`src/rtl/vending_machine_multi.sv`:
```
// Multi-product vending controller: accumulates three coin denominations,
// sells one of NUM_ITEMS priced products and pays change back one coin per cycle.
module vending_machine_multi #(
   parameter int                     NUM_ITEMS  = 4,
   parameter int                     IDX_W      = 2,
   parameter int                     VAL_W      = 8,
   parameter logic [NUM_ITEMS*VAL_W-1:0] PRICES = 32'h64_3C_28_1E,
   parameter int                     COIN1      = 10,
   parameter int                     COIN2      = 20,
   parameter int                     COIN3      = 50,
   parameter int                     MAX_CREDIT = 200
) (
   input  logic             clk,
   input  logic             rst,
   input  logic [1:0]       cash,
   input  logic [IDX_W-1:0] sel,
   input  logic             buy,
   input  logic             cancel,
   output logic             dispense,
   output logic [IDX_W-1:0] item_out,
   output logic [1:0]       retChange,
   output logic [VAL_W-1:0] credit,
   output logic             deny,
   output logic             busy
);

   typedef enum logic [1:0] {IDLE, CREDIT, VEND, CHANGE} state_t;

   localparam logic [VAL_W-1:0] C1    = VAL_W'(COIN1);
   localparam logic [VAL_W-1:0] C2    = VAL_W'(COIN2);
   localparam logic [VAL_W-1:0] C3    = VAL_W'(COIN3);
   localparam logic [VAL_W:0]   MAX_W = (VAL_W+1)'(MAX_CREDIT);

   state_t             state, state_nx;
   logic [VAL_W-1:0]   credit_nx;
   logic [IDX_W-1:0]   item_nx;
   logic [1:0]         ret_nx;
   logic               dispense_nx, deny_nx, busy_nx;

   logic [VAL_W-1:0]   price, coin_val, chg_rem;
   logic [VAL_W:0]     sum;
   logic [1:0]         chg_code;
   logic               sel_ok;

   // Price lookup bounded by NUM_ITEMS so an out-of-range sel never indexes PRICES.
   always_comb begin
      price  = '0;
      sel_ok = 1'b0;
      for (int i = 0; i < NUM_ITEMS; i++) begin
         if (sel == IDX_W'(i)) begin
            price  = PRICES[i*VAL_W +: VAL_W];
            sel_ok = 1'b1;
         end
      end
   end

   always_comb begin
      unique case (cash)
         2'b01:   coin_val = C1;
         2'b10:   coin_val = C2;
         2'b11:   coin_val = C3;
         default: coin_val = '0;
      endcase
   end

   assign sum = {1'b0, credit} + {1'b0, coin_val};

   // Greedy change step; relies on COIN3 > COIN2 > COIN1.
   always_comb begin
      if (credit >= C3) begin
         chg_code = 2'b11;
         chg_rem  = credit - C3;
      end else if (credit >= C2) begin
         chg_code = 2'b10;
         chg_rem  = credit - C2;
      end else if (credit >= C1) begin
         chg_code = 2'b01;
         chg_rem  = credit - C1;
      end else begin
         chg_code = 2'b00;
         chg_rem  = '0;
      end
   end

   // NOTE: every output of this block gets a default first so no path leaves
   // a variable unassigned, which would otherwise infer a latch.
   always_comb begin
      state_nx    = state;
      credit_nx   = credit;
      item_nx     = item_out;
      ret_nx      = 2'b00;
      dispense_nx = 1'b0;
      deny_nx     = 1'b0;
      unique case (state)
         IDLE, CREDIT: begin
            if (cancel) begin
               ret_nx = cash;
               if (credit != '0) begin
                  state_nx = CHANGE;
                  // A coin rejected this cycle owns retChange; change starts next cycle.
                  if (cash == 2'b00) begin
                     ret_nx    = chg_code;
                     credit_nx = chg_rem;
                  end
               end
            end else if (buy) begin
               ret_nx = cash;
               if (!sel_ok || credit < price) begin
                  deny_nx = 1'b1;
               end else begin
                  state_nx    = VEND;
                  dispense_nx = 1'b1;
                  item_nx     = sel;
                  credit_nx   = credit - price;
               end
            end else if (cash != 2'b00) begin
               if (sum <= MAX_W) begin
                  credit_nx = sum[VAL_W-1:0];
                  state_nx  = CREDIT;
               end else begin
                  ret_nx = cash;
               end
            end
         end
         VEND: begin
            if (credit != '0) begin
               state_nx  = CHANGE;
               ret_nx    = chg_code;
               credit_nx = chg_rem;
            end else begin
               state_nx = IDLE;
            end
         end
         CHANGE: begin
            if (credit < C1) begin
               // Covers both "paid out" and an unpayable remainder below COIN1.
               state_nx  = IDLE;
               credit_nx = '0;
            end else begin
               ret_nx    = chg_code;
               credit_nx = chg_rem;
            end
         end
         default: state_nx = IDLE;
      endcase
      busy_nx = (state_nx == VEND) || (state_nx == CHANGE);
   end

   // NOTE: sequential state uses non-blocking assignments so every register
   // samples the pre-edge values regardless of statement order.
   always_ff @(posedge clk or negedge rst) begin
      if (!rst) begin
         state     <= IDLE;
         credit    <= '0;
         item_out  <= '0;
         retChange <= 2'b00;
         dispense  <= 1'b0;
         deny      <= 1'b0;
         busy      <= 1'b0;
      end else begin
         state     <= state_nx;
         credit    <= credit_nx;
         item_out  <= item_nx;
         retChange <= ret_nx;
         dispense  <= dispense_nx;
         deny      <= deny_nx;
         busy      <= busy_nx;
      end
   end

endmodule

```
`config.mk`:
```
export PLATFORM = asap7
export DESIGN_NAME = vending_machine_multi
export DESIGN_NICKNAME = d
export VERILOG_FILES = /design/src/rtl/vending_machine_multi.sv
export SDC_FILE = /design/constraint.sdc
export NUM_CORES = 1
export LEC_CHECK = 0
export BUFFER_PORTS_ARGS = -buffer_cell BUFx2_ASAP7_75t_R
export CORE_MARGIN = 1.2
export CORE_UTILIZATION = 45
export CORNER = TC
export DETAILED_ROUTE_END_ITERATION = 16
export GPL_ROUTABILITY_DRIVEN = 0
export PLACE_DENSITY = 0.68
export SYNTH_ARGS = -nofsm -noshare
export SYNTH_HDL_FRONTEND = slang
export SYNTH_SLANG_ARGS = --single-unit
```
`constraint.sdc`:
```
# times in ps, capacitances in fF
create_clock -name clk -period 780 [get_ports clk]
set_input_delay 156 -clock clk [delete_from_list [all_inputs] [get_ports clk]]
set_output_delay 156 -clock clk [all_outputs]
set_load 1 [all_outputs]
```
Word-level counts from Yosys, hierarchy flattened
Cells that the tools add are included.

operators by class
  reduce and logical (&&, ||, !) cells = 11
  $add $sub $neg = 5
  muxes and demuxes = 51
  bitwise gates (word level) = 2
  multipliers = 0
  equality and inequality tests = 17
  divide/modulo/power cells = 0
  order comparisons = 6
  shift-type cells = 0

operators by type and width
  operator             count
  $mux 8               14
  $mux 2               18
  $pmux 8 s3           1
  $pmux 6 s3           1
  $eq 2x2->1 const B   8
  $mux 1               13
  $ne 4x4->1 const B   3
  $pmux 2 s3           2
  $add 8x8->9          1
  $le 9x8->1 const B   1
  $ge 8x4->1 const B   1
  $ge 8x5->1 const B   1
  $ge 8x6->1 const B   1
  $lt 8x4->1 const B   1
  $lt 8x8->1           1
  $reduce_bool 8->1    1
  $sub 8x4->8 const B  1
  $sub 8x5->8 const B  1
  $sub 8x6->8 const B  1
  $sub 8x8->8          1
  $eq 2x1->1 const B   3
  $logic_not 2->1      3
  $mux 6               1
  $ne 3x3->1 const B   2
  other kinds (9)      11

storage, ports and cells
  output and inout port bits = 15
  bits in writable memories = 0
  latch bits = 0
  memories kept = 0
  word-level logic and storage cells = 99
  register bits = 17
  ROM bits = 0

Logic depth before layout (Yosys ltp)
Gate-level depths: netlist of run 1.

  depth in word-level cells = 13
  gate-level depth with buffers = 16

Worst setup path after synthesis of run 1
Ideal clock, no wire load.

  path kind = input to register
  start = in cash[1]
  end = reg credit[4]
  arrival time = 509.8 ps
  path buffers = 2
  required time = 756.8 ps
  slack = 247.0 ps
  library setup time = 23.2 ps
  cell stages on the path = 12
  cell sequence = BUFx6f OR2x2 AND3x1 FAx1 AND2x2 OA21x2 OR4x1 OA211x2 AO221x1 BUFx6f OA211x2 AOI21x1

between the ends
  longest elaborated chain between the ends = 8
  elaborated cells on any way between the ends = 17
  those cells by class = 1 x add/sub; 1 x order compare; 6 x eq/ne; 6 x mux; 3 x reduce/logical

RTL lines
  element                                                              line  source
  start: declaration                                                   15    input logic [1:0] cash,
  parallel branches: the longest is 8 deep, another holds $add 8x8->9  n/a
  end signal: assignment                                               162   credit <= credit_nx;
  end: declaration                                                     22    output logic [VAL_W-1:0] credit,

Parallel ways; which one is timed is not known. The select of a mux whose other input is x is not followed.
A chain may end at the register's enable or synchronous reset.

Final worst setup path of run 1
Ends and elaborated chain as after synthesis.

==> results of run 1 <==
==> path summary, 6_finish.rpt <==
check | endpoint | slack (ps) | depth (start not counted)
max in group asynchronous | credit[1] | 646 | 1
max reg2reg | credit[4] | 276 | 10
min | item_out[0] | 71 | 2
min in group asynchronous | credit[5] | 113 | 1
max | credit[4] | 246 | 11
min reg2reg | item_out[0] | 71 | 2
==> kinds of logic after synthesis <==
group / after synthesis / share of synthesized area
other: 1 / 0.00172
buffers and inverters: 43 / 0.110
and+or+nand+nor: 61 / 0.229
DFF: 16 / 0.239
adders and majority gates: 6 / 0.0482
xor gates and xnor gates: 12 / 0.0763
AOI/OAI and AO/OA: 66 / 0.296
==> cell usage after synthesis, types with 6 or more instances <==
| master | instances |
|---|---|
| AND2x2 | 13 |
| AND3x1 | 7 |
| AO21x1 | 13 |
| DFFASRHQNx1 | 16 |
| FAx1 | 6 |
| INVx1 | 26 |
| NAND2x1 | 10 |
| OA211x2 | 11 |
| OA21x2 | 17 |
| OAI21x1 | 6 |
| OR2x2 | 8 |
| OR3x1 | 8 |
| XNOR2x2 | 9 |
==> report_power, final <==
part	internal, µW	switching (µW)
clock	8.25	7.84
sequential	38.4	24.9
combinational	108	84.3
==> cell type report <==
cell class	instances	area, µm²
Fill cell	329	26.0
Multi-Input combinational cell	145	16.5
Sequential cell	16	6.07
Timing Repair Buffer	22	1.60
Tap cell	54	1.57
Inverter	31	1.46
Tie cell	16	0.700
Clock buffer	4	0.394
==> layer usage <==
layer,part of all wire,routed length [µm],GRT usage,up-vias
M1,-,-,-,729
M2,0.40,217,0.169,1079
M3,0.48,262,0.136,112
M4,0.087,47,0.00699,12
M5,0.024,13,0.0175,0
M6,0,0,0,0
M7,0,0,0,-
==> sequential cells by signal (all words and copies together), names as in the netlist <==
name and flops:
busy 1, credit 8, deny 1, dispense 1, item_out 2, retChange 2
state 1
==> critical path: stages <==
cell and delay [ps]:
BUFx2 28, OR2x2 35, AND3x1 32, FAx1 36, AND2x2 33, OA21x2 25
OR4x1 52, OA211x2 40, AO221x1 52, OA211x2 53, AOI21x1 13
==> stage by stage <==
step                      setup WS (ps)  total power, µW  instance area, µm²   util  cells
after global routing                235              282                28.3  0.521    288
after detailed placement            198              256                27.9  0.514    284
final                               246              271                28.3  0.521    288
after floorplan                     247              234                26.1      -    220
after CTS                           249              272                28.3  0.521    288
after global placement              204              256                27.9  0.514    284
==> flow_summary.toml, run 1 <==
[status]
status = "completed"

[logic_synthesis]
yosysWarnings = 1
yosysUniqueCellTypes = 39
synth_top_area_cell = "DFFASRHQNx1"
seq_area_frac_synth = 0.239
synth_area_um2 = 25.4
synth_seq_cells = 16
syn_avg_cell_area_um2 = 0.124
synthArstFlopShare = 1.00
yosysTopAreaCellShare = 0.239
syn_inst = 205
synth_flop_cell = "DFFASRHQNx1"
synth_area_leaders = "DFFASRHQNx1 (24%), OA21x2 (6.8%), XNOR2x2 (5.7%)"

[sta]
grt_setup_unrepaired = "no"
setup-tns-final_ps = 0
max-slew-margin-rel = 0.515
fmax_mhz = 1870
period_needed_ps = 534
holdWs_ps = 71.1
setup_viol = 0
hold_viol = 0
period_share = 0.685
worst_clock_skew_ps = 3.36
slew_viol_final = 0
worstMarginPinSlew_ps = 155

[hold_path]
min_from = "item_out[0]"
holdCritPathClass = "flop to flop"

[cts]
clk_path_buf_depth = 2
cts_sinks = 16
cts_hold_buf = 0
numCtsBuffers = 3
post-cts-setup-buffer-count = 0
clock_latency_ps = 44
cts_tree = "built"
root_buffer = "BUFx2"
clk_pin_slew_ps = 29
ctsResizeCount = 0
h-tree-depth = 1

[floorplanning]
dieArea_um2 = 98.2
ios = 23
initial_utilization = 0.468
die_h_um = 9.91
die_w_um = 9.91
core_area_um2 = 54.3
fp-row-count = 27

[setup_path]
r2r_start = "credit[1]"
worstPathMaxFanout = 8
crit_required_ps = 804
endpoint_kind = "flop"
crit_path_start_kind = "input pin"
critPathLaunch = "cash[1]"
critical_path_class = "input pin to flop"
crit_arrival_ps = 558

[power]
vdd_drop_max_uv = 1590
power_density_nw_per_um2 = 9590
leakage_uw = 0.0187

[final_layout]
area_growth_pct = 11.4
final_common_cell = "INVx1"
diodes = 0
layout_common_cells = "INVx1 (26), BUFx2 (25), OA21x2 (17)"
drive_gt1_frac = 0.432
layout.nets = 249

[global_routing]
grt_pass1_wl_um = 858
grt-ovfl-total = 0
grt_pass1_vias = 1729
grtUsageTotal = 0.0681
grt_max_degree = 17

[detailed_routing]
firstDrtPassIters = 4
wl_um = 541
antenna_left = 0
wl_per_cell_um = 1.88
drc_errors = 0
vias_per_cell = 6.71
first_iter_violations = 55
via_count = 1932

[placement]
numPortBuffers = 22
dp_hpwl_um = 425

[job]
max-cap-violations = 0
Note: power is estimated with default switching activity, not from simulation.
==> run 2, diff against run 1 <==
==> constraint.sdc (replaced) <==
# times in ps, capacitances in fF
create_clock -name clk -period 512 [get_ports clk]
set_input_delay 102.4 -clock clk [delete_from_list [all_inputs] [get_ports clk]]
set_output_delay 102.4 -clock clk [all_outputs]
set_load 1 [all_outputs]
==> run 2 against run 1 <==
Power up 53%. Worst hold slack worse by 12 ps. Sequential cell count unchanged. Wire length up 0.37%. Global-route usage about the same. Largest cell class unchanged. Largest power group unchanged.
==> flow_summary.toml, run 2 (synthesis results as in run 1) <==
[setup_path]
cp_num_buf_inv = 1
critical_path_class = "input pin to flop"
crit_path_start_kind = "input pin"
endpoint_kind = "flop"
crit_path_top_delay_cell = "OA211x2"
worstPathMaxFanout = 9
cpMostUsedCell = "OA211x2"
crit_path_max_incr_delay_ps = 53
crit_arrival_ps = 481
crit_required_ps = 537
worstPathCellList = "BUFx2 -> OR2x2 -> AND3x1 -> FAx1 -> AND2x2 -> OA21x2 -> OR4x1 -> OA211x2 -> AO221x1 -> OA211x2 -> AOI21x1"
critPathTopFamily = "compound AO/OA/AOI/OAI gates"

[power]
power_density_nw_per_um2 = 14300
leakage_uw = 0.0199
netSwitchingFraction = 0.430
combPwrFrac = 0.762
p_switching_uw = 179
vdd_drop_max_uv = 2550
seq_power_share = 0.196
pwr-share-clk = 0.042
internal-power_uw = 237

[sta]
setup-tns-final_ps = 0
holdWs_ps = 59.3
setup_viol = 0
grt_setup_unrepaired = "no"
fmax_mhz = 2190
period_share = 0.891
finalWorstSetupSlack_ps = 55.8
slew_viol_final = 0
max-slew-margin-rel = 0.710
hold_viol = 0
worstMarginPinSlew_ps = 92.9
worst_clock_skew_ps = 3.38
period_needed_ps = 456

[final_layout]
layout_common_cells = "INVx1 (26), BUFx2 (25), OA21x2 (17)"
diodes = 0
drive_gt1_frac = 0.457
largest_register = "credit"
layout.nets = 261
largest_reg_flops = 8
utilization = 0.537
final_common_cell = "INVx1"
top_regs = "credit (8), item_out (2), retChange (2)"
area_growth_pct = 14.9

[cts]
h-tree-depth = 1
cts_hold_buf = 0
root_buffer = "BUFx2"
cts_sinks = 16
clk_pin_slew_ps = 28
cts_tree = "built"
ctsResizeCount = 0
clock_latency_ps = 44
post-cts-setup-buffer-count = 0
numCtsBuffers = 3
clk_path_buf_depth = 2

[floorplanning]
core_area_um2 = 54.3
die_w_um = 9.91
initial_utilization = 0.468
ios = 23
die_h_um = 9.91
fp-row-count = 27
dieArea_um2 = 98.2

[detailed_routing]
firstDrtPassIters = 6
vias_per_cell = 6.74
first_iter_violations = 67
drc_errors = 0
m3WireLength_um = 262
wl_um = 543
wl_per_cell_um = 1.82
via_count = 2014
dr_wl_m4_um = 46
antenna_left = 0
drt-m2-wl_um = 222

[global_routing]
grt-ovfl-total = 0
grt_pass1_vias = 1829
grt_max_degree = 17
grtUsageTotal = 0.0685
grt_pass1_wl_um = 870

[placement]
dp_slack_ps = 6.16
dp_hpwl_um = 444
numPortBuffers = 22

[job]
max-cap-violations = 0

[hold_path]
holdCritPathClass = "input pin to async pin"

[status]
status = "completed"
[run 2: cell types whose count changed in the layout (fill, tap and decap cells not counted)]
cell and delta:
BUFx3 +12, BUFx8 -1
[run 2: per-stage QoR]
stage	instance area, µm²	total power [µW]	std cells
global placement	29.0	399	296
detailed placement	29.0	399	296
finish	29.2	416	299
floorplan	26.1	356	220
CTS	29.2	416	299
global route	29.2	433	299
[run 2: per-layer routing]
layer,GRT usage,part of all wire
M2,0.167,0.41
M7,0,0
M5,0.0184,0.020
M3,0.138,0.48
M6,0,0
M4,0.00822,0.085
[run 2: final cells by class]
class	instances	area [µm²]
Timing Repair Buffer	34	2.65
Tap cell	54	1.57
Inverter	31	1.46
Sequential cell	16	6.07
Tie cell	16	0.700
Multi-Input combinational cell	145	16.5
Fill cell	321	25.2
Clock buffer	3	0.219
[run 2: worst paths after layout]
check	slack (ps)	to	start	depth (start not counted)
setup / recovery	56	credit[4]	cash[0]	11
hold reg to reg	71	item_out[0]	item_out[0]	2
hold / removal	59	credit[6]	rst	1
setup reg to reg	58	credit[4]	credit[1]	10
min in group clk	71	item_out[0]	item_out[0]	2
max in group asynchronous	431	credit[3]	rst	1
[run 2: power by group through the flow]
stage	clock network, µW	logic (µW)	registers [µW]
final	17.4	317	81.7
after global routing	18.3	332	83.2
after CTS	17.4	317	81.4
after detailed placement	0	317	82.2
after global placement	0	317	82.6
after floorplan	0	284	72.1
